==> src/rtl/orthosis_actuator_scheduler.sv <==
`default_nettype none
// ============================================================================
//  Module   : orthosis_actuator_scheduler
//  Brief    : Round-robin time-share of one actuator rail (Servo/Pump/Heat/EMS)
//             with fixed dwell, dead-time and a PPG safety cut-off.
//  Revision : 1.0 - initial release
// ============================================================================
module orthosis_actuator_scheduler #(
  parameter int ON_CYCLES  = 8,
  parameter int GAP_CYCLES = 2,
  parameter int TW         = 8
) (
  input  logic       clk,
  input  logic       reset,
  input  logic [3:0] req,
  input  logic       safety,
  output logic [3:0] grant,
  output logic [1:0] active_id,
  output logic       busy,
  output logic       done,
  output logic       abort,
  output logic       safe_active
);

  typedef enum logic [1:0] {
    ST_IDLE = 2'd0,
    ST_ON   = 2'd1,
    ST_GAP  = 2'd2,
    ST_SAFE = 2'd3
  } state_t;

  localparam logic [TW-1:0] c_on_load  = TW'(ON_CYCLES - 1);
  // The gap load is unused when GAP_CYCLES is zero; clamp it to avoid an underflowed constant.
  localparam logic [TW-1:0] c_gap_load = (GAP_CYCLES == 0) ? '0 : TW'(GAP_CYCLES - 1);

  state_t        r_state;
  logic [TW-1:0] r_timer;
  logic [1:0]    r_rr_ptr;

  logic [1:0]    w_winner;
  logic [1:0]    w_idx;
  logic          w_found;

  // Scan starting one past the last completed grant so every requester gets a turn.
  always_comb begin
    w_winner = r_rr_ptr;
    w_idx    = r_rr_ptr;
    w_found  = 1'b0;
    for (int i = 1; i <= 4; i++) begin
      w_idx = r_rr_ptr + 2'(i);
      if (!w_found && req[w_idx]) begin
        w_winner = w_idx;
        w_found  = 1'b1;
      end
    end
  end

  always_ff @(posedge clk or posedge reset) begin
    if (reset) begin
      r_state     <= ST_IDLE;
      r_timer     <= '0;
      r_rr_ptr    <= 2'd3;
      grant       <= 4'b0000;
      active_id   <= 2'd0;
      busy        <= 1'b0;
      done        <= 1'b0;
      abort       <= 1'b0;
      safe_active <= 1'b0;
    end else begin
      done  <= 1'b0;
      abort <= 1'b0;
      case (r_state)
        ST_IDLE: begin
          if (safety) begin
            r_state     <= ST_SAFE;
            busy        <= 1'b1;
            safe_active <= 1'b1;
          end else if (|req) begin
            grant     <= 4'b0001 << w_winner;
            active_id <= w_winner;
            r_timer   <= c_on_load;
            r_state   <= ST_ON;
            busy      <= 1'b1;
          end
        end

        ST_ON: begin
          // rr_ptr stays put on abort so the cut actuator is served first afterwards.
          if (safety) begin
            grant       <= 4'b0000;
            abort       <= 1'b1;
            r_state     <= ST_SAFE;
            safe_active <= 1'b1;
          end else if (r_timer == '0) begin
            grant    <= 4'b0000;
            done     <= 1'b1;
            r_rr_ptr <= active_id;
            if (GAP_CYCLES == 0) begin
              r_state <= ST_IDLE;
              busy    <= 1'b0;
            end else begin
              r_timer <= c_gap_load;
              r_state <= ST_GAP;
            end
          end else begin
            r_timer <= r_timer - 1'b1;
          end
        end

        ST_GAP: begin
          if (safety) begin
            r_state     <= ST_SAFE;
            safe_active <= 1'b1;
          end else if (r_timer == '0) begin
            r_state <= ST_IDLE;
            busy    <= 1'b0;
          end else begin
            r_timer <= r_timer - 1'b1;
          end
        end

        ST_SAFE: begin
          if (!safety) begin
            safe_active <= 1'b0;
            if (GAP_CYCLES == 0) begin
              r_state <= ST_IDLE;
              busy    <= 1'b0;
            end else begin
              r_timer <= c_gap_load;
              r_state <= ST_GAP;
            end
          end
        end

        default: begin
          r_state     <= ST_IDLE;
          grant       <= 4'b0000;
          busy        <= 1'b0;
          safe_active <= 1'b0;
        end
      endcase
    end
  end

endmodule
`default_nettype wire
==> config.mk <==
export PLATFORM = ihp-sg13g2
export DESIGN_NAME = orthosis_actuator_scheduler
export DESIGN_NICKNAME = d
export VERILOG_FILES = /design/src/rtl/orthosis_actuator_scheduler.sv
export SDC_FILE = /design/constraint.sdc
export NUM_CORES = 1
export LEC_CHECK = 0
export BUFFER_PORTS_ARGS = -buffer_cell sg13g2_buf_2
export CAP_MARGIN = 20
export CORE_AREA = 18 18 81 84
export DETAILED_ROUTE_END_ITERATION = 12
export DIE_AREA = 0 0 99 102
export PLACE_DENSITY = 0.88
export SYNTH_ARGS = -nofsm -noshare
export SYNTH_HDL_FRONTEND = slang
export SYNTH_SLANG_ARGS = --single-unit
==> constraint.sdc <==
create_clock -name clk -period 1.5 [get_ports clk]
set_input_delay 0.3 -clock clk [delete_from_list [all_inputs] [get_ports clk]]
set_output_delay 0.3 -clock clk [all_outputs]
set_load 0.1 [all_outputs]
==> impl_metrics.py, run 1 <==
metrics = {
    "outcome": {
        "status": "complete, no violations",
    },
    "synth": {
        "synth_area_sq_um": 2126,
        "avgSynthCellArea_sq_um": 16.11,
        "synthTopCellsByArea": "dfrbpq_1 51%, o21ai_1 9.0%, a21oi_1 4.3%",
        "yosys_warnings": 1,
        "synth_area_leader_cell": "dfrbpq_1",
        "synth-main-ff-cell": "dfrbpq_1",
        "ys_ff_latch": 22,
        "ys_types": 28,
        "synth-seq-area-share": 0.5068,
        "synthesis.nets": 139,
        "synthCells": 132,
        "yosysMostFrequentCell": "dfrbpq_1",
        "netlist.area_leader.share": 0.5068,
        "synth_commonest_cells": "22 x dfrbpq_1, 21 x o21ai_1, 11 x nand2_1",
    },
    "critical_path": {
        "crit_chain": "nor4_2, nand3b_1, o21ai_1, mux2_2",
        "slowest_stage": "o21ai_1",
        "critPathArrivalTime_ps": 1400,
        "worst_setup_path_end_kind": "register",
        "crit_path_max_incr_delay_ps": 360,
        "start_kind": "register",
        "required_ps": 1580,
        "cp_max_fo": 8,
        "critPathKind": "register to register",
    },
    "sta": {
        "layout_min_cycle_time_ps": 1328,
        "hold_viol": 0,
        "max_freq_mhz": 753.1,
        "finalSetupTns_ps": 0,
        "drv_fanout": 0,
        "finalCritPeriodShare": 0.8852,
        "setup_violations": 0,
        "slew_headroom": 0.8424,
        "rsz0062_at_grt": "false",
        "worst_pin_slew_ps": 395.2,
        "maxSlewViolCount": 0,
        "finClkSkew_ps": 10.48,
    },
    "floorplanning": {
        "nWellTaps": 0,
        "die_y_microns": 102,
        "io_pins": 17,
        "die_area_sq_um": 10100,
        "die_w_microns": 99,
        "core_sq_um": 4010,
        "start_util": 0.5303,
        "num_rows": 17,
    },
    "global_routing": {
        "antenna_found_initial": 0,
        "grt_pass1_wl_mm": 5.932,
        "track_usage": 0.05277,
        "grt_max_degree": 9,
        "grt-ovfl-total": 0,
        "grt_pass1_vias": 1009,
    },
    "pwr": {
        "peakVddDrop_mv": 5.745,
        "seq_power_share": 0.527,
        "switchingPower_uw": 837.4,
        "power.leakage_uw": 0.1140,
        "pwr-share-clk": 0.085,
        "sw_frac_of_total": 0.3794,
        "internal_power_uw": 1370,
        "p_total_uw": 2207,
        "p_per_area_nw_per_um2": 940.7,
        "p_comb_frac": 0.388,
    },
    "detailed_routing": {
        "drcViolationCount": 0,
        "drtIter0Drc": 119,
        "via_per_inst": 6.405,
        "firstDrtPassIters": 4,
        "wirelength_mm": 3.481,
        "antenna_left": 0,
        "wl_per_cell_microns": 22.03,
        "via_count": 1012,
    },
    "worst_hold_path": {
        "hold_class": "register to register",
    },
    "cts": {
        "clk_pin_slew_ps": 70,
        "cts_made_buffers": 5,
        "clock_sinks": 22,
        "clk_latency_ps": 190,
        "cts_tree": "done",
        "ctsHoldBuffers": 0,
        "clk_path_buf_depth": 2,
        "cts_htree_levels": 2,
        "cts.repair.resized": 0,
        "cts_setup_buffers": 0,
        "cts_root_buffer": "buf_2",
    },
    "placement": {
        "routabilityCongestion": 0.4550,
        "port_buffers": 16,
        "hpwl_mm": 2.733,
    },
    "final_layout": {
        "final_nets": 165,
        "drive_gt1_frac": 0.1709,
        "syn_to_final_growth_pct": 10.32,
        "nFillCells": 220,
        "n_antenna_cell": 0,
    },
    "run": {
        "drv_cap": 0,
    },
}
[path summary, 6_finish.rpt]
path                                             start  cells after the start  slack, ps                     end
worst max-delay path            r_timer[1]$_DFFE_PP0P_                      4        170  r_timer[0]$_DFFE_PP0P_
worst min-delay path            r_timer[7]$_DFFE_PP0P_                      1        300  r_timer[7]$_DFFE_PP0P_
worst max register to register  r_timer[1]$_DFFE_PP0P_                      4        170  r_timer[0]$_DFFE_PP0P_
worst min register to register  r_timer[7]$_DFFE_PP0P_                      1        300  r_timer[7]$_DFFE_PP0P_
max in group asynchronous                        reset                      3        750  r_timer[0]$_DFFE_PP0P_
min in group asynchronous                        reset                      2        460  r_timer[5]$_DFFE_PP0P_
[routing by layer]
layer / global-route usage / vias up / routed length [microns]
Metal2: 0.1359 / 457 / 1869
Metal5: 0 / - / 0
Metal4: 0 / 0 / 111
Metal3: 0.08064 / 24 / 1500
Metal1: - / 531 / -
[worst max-delay path: cells and delay by family, from the launching register on]
family	cells	cell delay (ps)
DFF	1	260
muxes	1	260
and+or+nand+nor	2	330
AOI/OAI and AO/OA	1	360
[power by group through the flow]
stage	Clock, uW	Combinational, uW	Sequential (uW)
after floorplan	0	366	1480
after global placement	0	838	1170
after detailed placement	0	853	1180
after CTS	199	857	1160
after global routing	224	926	1180
final	188	855	1160
[per-stage QoR]
step / hold WS [ps] / cells / setup slack, ps / cell area, sq um / util
2_1_floorplan: 267.0 / 132 / 335.6 / 2126 / -
3_3_place_gp: 281.0 / 151 / 225.5 / 2290 / 0.5710
3_5_place_dp: 279.5 / 151 / 178.0 / 2290 / 0.5710
4_1_cts: 298.2 / 158 / 181.8 / 2346 / 0.5851
5_1_grt: 296.7 / 158 / 96.73 / 2346 / 0.5851
6_report: 296.8 / 158 / 172.2 / 2346 / 0.5851
[flip-flops by register name (all words and copies together) (netlist names)]
signal and flops:
safe_active 1, busy 1, r_rr_ptr 2, grant 4, r_state 2, r_timer 8
abort 1, active_id 2, done 1
[layout make-up]
class                   count  area (sq um)  area share
clock buffers               5         45.36     0.01933
multi-input cells          97         968.9      0.4130
flip-flops and latches     22          1078      0.4594
repair buffers             22         188.7     0.08043
clock inverters             2         10.89    0.004640
inverters                  10         54.43     0.02320
[placed cells by master, fill, tap and decap left out, drive strengths merged]
cell type,n
and2,2
a221oi,1
or4,1
or3,2
nand2,11
nor4,2
a21o,3
and3,1
mux2,4
nand3,1
nor2b,6
a21oi,10
a22oi,2
or2,3
o21ai,21
inv,12
nor3,7
nand2b,4
nor2,10
dfrbpq,22
buf,27
nand4,4
xor2,1
nand3b,1
[kinds of logic after synthesis]
| logic type | count (synthesis) | synth area share |
|---|---|---|
| AO/OA/AOI/OAI | 37 | 0.1672 |
| XOR/XNOR | 1 | 0.006826 |
| buffers and inverters | 13 | 0.03754 |
| flip-flops | 22 | 0.5068 |
| multiplexers | 4 | 0.03498 |
| AND/OR/NAND/NOR | 55 | 0.2466 |
(Power assumes the default switching activity.)
==> run 2, diff against run 1 <==
Settings changed: CORE_AREA 18 18 81 84 to unset, CORE_UTILIZATION set to 51, DIE_AREA 0 0 99 102 to unset, PLACE_DENSITY 0.88 to 0.86.
Clock period 1.5 ns to 1.1 ns, I/O delays scaled along.
==> impl_metrics.py, run 2 (synthesis gave the netlist of run 1 again) <==
metrics = {
    "floorplanning": {
        "die_y_microns": 99.57,
        "start_util": 0.5508,
        "num_rows": 16,
        "die_w_microns": 99.57,
        "die_area_sq_um": 9914,
        "core_sq_um": 3861,
        "io_pins": 17,
        "nWellTaps": 0,
    },
    "global_routing": {
        "grt-ovfl-total": 0,
        "antenna_found_initial": 0,
        "grt_max_degree": 9,
        "grt_pass1_wl_mm": 6.228,
        "grt_pass1_vias": 1064,
        "track_usage": 0.06007,
    },
    "final_layout": {
        "top_register": "r_timer",
        "final_nets": 193,
        "largest_reg_flops": 8,
        "syn_to_final_growth_pct": 23.04,
        "reg_top3": "r_timer x8, grant x4",
        "final_common_cell": "buf_2",
        "layout_common_cells": "29 x buf_2, 22 x buf_1, 21 x o21ai_1, 21 x dfrbpq_1, 12 x inv_1",
        "finalNonFillerCells": 186,
        "n_antenna_cell": 0,
        "drive_gt1_frac": 0.2312,
        "nFillCells": 180,
    },
    "critical_path": {
        "crit_path_max_incr_delay_ps": 200,
        "crit_chain": "nor4_2, nand3b_1, buf_4, o21ai_1, buf_1, mux2_2",
        "slowest_stage": "dfrbpq_2",
        "worst_setup_path_end_kind": "register",
        "path_delay_family": "simple AND/OR/NAND/NOR gates",
        "reg2regPathDepth": 6,
        "cp_num_buf_inv": 2,
        "critPathArrivalTime_ps": 1280,
        "worstSetupPathDepth": 6,
        "critPathKind": "register to register",
        "required_ps": 1180,
        "start_kind": "register",
        "cp_max_fo": 3,
    },
    "pwr": {
        "p_total_uw": 3247,
        "peakVddDrop_mv": 7.865,
        "p_per_area_nw_per_um2": 1241,
        "power.leakage_uw": 0.09542,
    },
    "detailed_routing": {
        "wirelength_mm": 3.959,
        "via_count": 1147,
        "firstDrtPassIters": 4,
        "wl_per_cell_microns": 21.28,
        "antenna_left": 0,
        "drtIter0Drc": 124,
        "via_per_inst": 6.167,
        "drcViolationCount": 0,
    },
    "placement": {
        "port_buffers": 16,
        "routabilityCongestion": 0.4583,
        "hpwl_mm": 3.062,
        "post-place-cells": 172,
        "place_ws_ps": -70.61,
    },
    "sta": {
        "layout_min_cycle_time_ps": 1196,
        "maxSlewViolCount": 0,
        "finalCritPeriodShare": 1.087,
        "finClkSkew_ps": 3.169,
        "setup_violations": 15,
        "rsz0062_at_grt": "true",
        "hold_viol": 0,
        "finalSetupTns_ps": -796.1,
        "slew_headroom": 0.9130,
        "drv_fanout": 0,
        "finalWorstSetupSlack_ps": -95.65,
        "worst_pin_slew_ps": 218.2,
        "max_freq_mhz": 836.4,
    },
    "worst_hold_path": {
        "hold_class": "input port to register",
        "hold_depth": 4,
    },
    "run": {
        "drv_cap": 0,
    },
    "cts": {
        "clock_sinks": 22,
        "cts_tree": "done",
        "clk_path_buf_depth": 2,
        "clk_pin_slew_ps": 60,
        "cts_made_buffers": 5,
        "cts_htree_levels": 2,
        "cts_root_buffer": "buf_2",
        "clk_latency_ps": 190,
    },
    "outcome": {
        "violations": "setup timing",
        "status": "finished with violations",
    },
}
-- run 2: changes by cell type in the layout (fill, tap and decap cells not counted), sizes merged --
cell	change
buf	+28
-- run 2: worst reg2reg max path: stages, from the launching register on --
cell and delay (ps):
dfrbpq_2 200, nor4_2 180, nand3b_1 130, buf_4 100, o21ai_1 160, buf_1 130
mux2_2 170
-- run 2: final timing paths --
| path | start | slack [ps] | endpoint |
|---|---|---|---|
| max reg2reg | r_timer[1]$_DFFE_PP0P_ | -100 | r_timer[0]$_DFFE_PP0P_ |
| min | safety | 290 | r_timer[2]$_DFFE_PP0P_ |
| max in group asynchronous | reset | 560 | r_state[1]$_DFFE_PP0P_ |
| min reg2reg | r_timer[7]$_DFFE_PP0P_ | 290 | r_timer[7]$_DFFE_PP0P_ |
| max | r_timer[1]$_DFFE_PP0P_ | -100 | r_timer[0]$_DFFE_PP0P_ |
| min in group asynchronous | reset | 320 | grant[2]$_DFFE_PP0P_ |
-- run 2: routing by layer --
layer | track usage | vias to the layer above | wire length, microns
Metal5 | 0 | - | 0
Metal4 | 0 | 0 | 262
Metal3 | 0.08546 | 54 | 1664
Metal2 | 0.1646 | 506 | 2033
Metal1 | - | 587 | -
-- run 2: what timing repair did --
action                                 4_1_cts  5_1_grt
pin swaps                                    9        9
hold buffers                                 0        0
setup endpoints to repair                   12       18
endpoints found under the hold margin        0        0
setup buffers                                5        2
resized for setup                            5        6
-- run 2: metrics by stage --
stage,hold slack (ps),cell area (sq um),util
2_1_floorplan,267.0,2128,-
3_3_place_gp,281.5,2457,0.6363
3_5_place_dp,280.3,2457,0.6363
4_1_cts,276.4,2569,0.6654
5_1_grt,287.1,2616,0.6776
6_report,291.4,2616,0.6776
-- run 2: layout make-up --
class | instances | area, sq um | area share
clock inverters | 2 | 10.89 | 0.004161
clock buffers | 5 | 45.36 | 0.01734
flip-flops and latches | 22 | 1080 | 0.4126
multi-input cells | 97 | 981.6 | 0.3752
inverters | 10 | 54.43 | 0.02080
repair buffers | 50 | 444.5 | 0.1699
-- run 2: where the power goes --
group          switching, uW  total, uW  internal (uW)
Clock                    165        261           96.3
Combinational            935       1440            507
Sequential               114       1540           1430
Total                   1210       3250           2030
==> run 3, diff against run 2 <==
==> constraint.sdc (replaced) <==
create_clock -name clk -period 1.1 [get_ports clk]
set_input_delay 0.22 -clock clk [delete_from_list [all_inputs] [get_ports clk]]
set_output_delay 0.22 -clock clk [all_outputs]
set_load 0.005 [all_outputs]
==> impl_metrics.py, run 3 (synthesis gave the netlist of run 1 again) <==
metrics = {
    "critical_path": {
        "cp_max_fo": 3,
        "start_kind": "register",
        "reg2reg_slack_ps": 20,
        "critPathKind": "register to register",
        "required_ps": 1200,
        "worst_setup_path_end_kind": "register",
        "critPathArrivalTime_ps": 1180,
    },
    "floorplanning": {
        "die_y_microns": 99.57,
        "start_util": 0.5508,
        "die_w_microns": 99.57,
        "nWellTaps": 0,
        "core_sq_um": 3861,
        "die_area_sq_um": 9914,
        "io_pins": 17,
        "num_rows": 16,
    },
    "placement": {
        "hpwl_mm": 3.256,
        "routabilityCongestion": 0.4580,
        "port_buffers": 16,
        "placed_cell_area_sq_um": 2437,
    },
    "global_routing": {
        "grt_pass1_wl_mm": 6.868,
        "grt_pass1_vias": 1155,
        "grt-ovfl-total": 0,
        "grt_max_degree": 9,
        "track_usage": 0.06466,
        "antenna_found_initial": 0,
    },
    "detailed_routing": {
        "wirelength_mm": 4.124,
        "drcViolationCount": 0,
        "drtIter0Drc": 109,
        "firstDrtPassIters": 4,
        "antenna_left": 0,
        "via_count": 1168,
        "wl_per_cell_microns": 22.17,
        "via_per_inst": 6.280,
    },
    "sta": {
        "finalCritPeriodShare": 0.9851,
        "setup_violations": 0,
        "drv_fanout": 0,
        "hold_viol": 0,
        "max_freq_mhz": 922.9,
        "maxSlewViolCount": 0,
        "slew_headroom": 0.9138,
        "finClkSkew_ps": 10.27,
        "worst_pin_slew_ps": 216.1,
        "rsz0062_at_grt": "true",
        "layout_min_cycle_time_ps": 1084,
        "whs_ps": 267.3,
    },
    "pwr": {
        "internal_power_uw": 1984,
        "p_comb_frac": 0.326,
        "peakVddDrop_mv": 11.61,
        "power.leakage_uw": 0.09412,
        "switchingPower_uw": 769.9,
        "pwr-share-clk": 0.099,
        "p_per_area_nw_per_um2": 1061,
        "seq_power_share": 0.576,
        "sw_frac_of_total": 0.2795,
    },
    "cts": {
        "clk_pin_slew_ps": 70,
        "clk_latency_ps": 200,
        "cts_tree": "done",
        "cts_htree_levels": 2,
        "cts_root_buffer": "buf_2",
        "clock_sinks": 22,
        "cts_made_buffers": 5,
        "clk_path_buf_depth": 2,
    },
    "final_layout": {
        "final_common_cell": "buf_2",
        "largest_reg_flops": 8,
        "syn_to_final_growth_pct": 22.01,
        "reg_top3": "r_timer x8, grant x4",
        "layout_common_cells": "30 x buf_2, 24 x buf_1, 21 x o21ai_1, 17 x dfrbpq_1, 12 x inv_1",
        "drive_gt1_frac": 0.2419,
        "final_nets": 192,
        "n_antenna_cell": 0,
        "top_register": "r_timer",
        "post-route-cell-area_sq_um": 2595,
    },
    "outcome": {
        "status": "complete, no violations",
    },
    "worst_hold_path": {
        "hold_class": "input port to register",
    },
    "run": {
        "drv_cap": 0,
    },
}
run 3: cell count changes in the layout (fill, tap and decap cells not counted):
cell and change:
dfrbpq_1 -4, buf_1 +2, dfrbpq_2 +4, buf_8 -1, buf_2 +1, buf_4 -2
run 3: metal layers:
| metal | routed length [microns] | global-route usage | vias to the layer above |
|---|---|---|---|
| Metal1 | - | - | 584 |
| Metal2 | 2089 | 0.1737 | 523 |
| Metal3 | 1678 | 0.08737 | 61 |
| Metal4 | 355 | 0.009596 | 0 |
| Metal5 | 0 | 0 | - |
run 3: what timing repair did:
action	4_1_cts	5_1_grt
setup buffers	4	4
pin swaps	3	8
setup endpoints to repair	11	15
resized for setup	1	12
hold buffers	0	0
run 3: critical path: stages (launching register included):
cell and delay [ps]:
dfrbpq_2 210, nor4_2 150, nand3b_1 140, buf_2 110
buf_1 70, buf_2 80, or2_2 130, a21o_1 100
run 3: cell type report:
type                    count  area (sq um)
repair buffers             49         408.2
fillers                   194          1266
clock buffers               6         52.62
flip-flops and latches     22          1087
inverters                  10         54.43
clock inverters             2         10.89
multi-input cells          97         981.6
run 3: path summary, 6_finish.rpt:
| path | start | to | cells after the start |
|---|---|---|---|
| min | safety | r_state[0]$_DFFE_PP0P_ | 3 |
| min reg2reg | grant[3]$_DFFE_PP0P_ | grant[3]$_DFFE_PP0P_ | 2 |
| min in group asynchronous | reset | abort$_DFF_PP0_ | 2 |
| max reg2reg | r_timer[2]$_DFFE_PP0P_ | r_state[0]$_DFFE_PP0P_ | 7 |
| max | r_timer[2]$_DFFE_PP0P_ | r_state[0]$_DFFE_PP0P_ | 7 |
| max in group asynchronous | reset | grant[0]$_DFFE_PP0P_ | 3 |
run 3: metrics by stage:
stage | setup slack (ps) | TNS [ps] | utilization | cells | power [uW]
6_report | 16.42 | 0 | 0.6720 | 186 | 2754
5_1_grt | -77.89 | -739.9 | 0.6720 | 186 | 2923
4_1_cts | 7.935 | 0 | 0.6574 | 182 | 2711
3_5_place_dp | -139.5 | -912.7 | 0.6311 | 170 | 2418
3_3_place_gp | 12.18 | 0 | 0.6311 | 170 | 2356
2_1_floorplan | -21.80 | -63.19 | - | 132 | 2064
run 3: power groups by stage:
| stage | Clock (uW) | Sequential (uW) | Combinational (uW) |
|---|---|---|---|
| after global routing | 314 | 1610 | 999 |
| after global placement | 0 | 1580 | 778 |
| after detailed placement | 0 | 1600 | 821 |
| after CTS | 283 | 1580 | 850 |
| after floorplan | 0 | 1570 | 495 |
| final | 272 | 1590 | 897 |
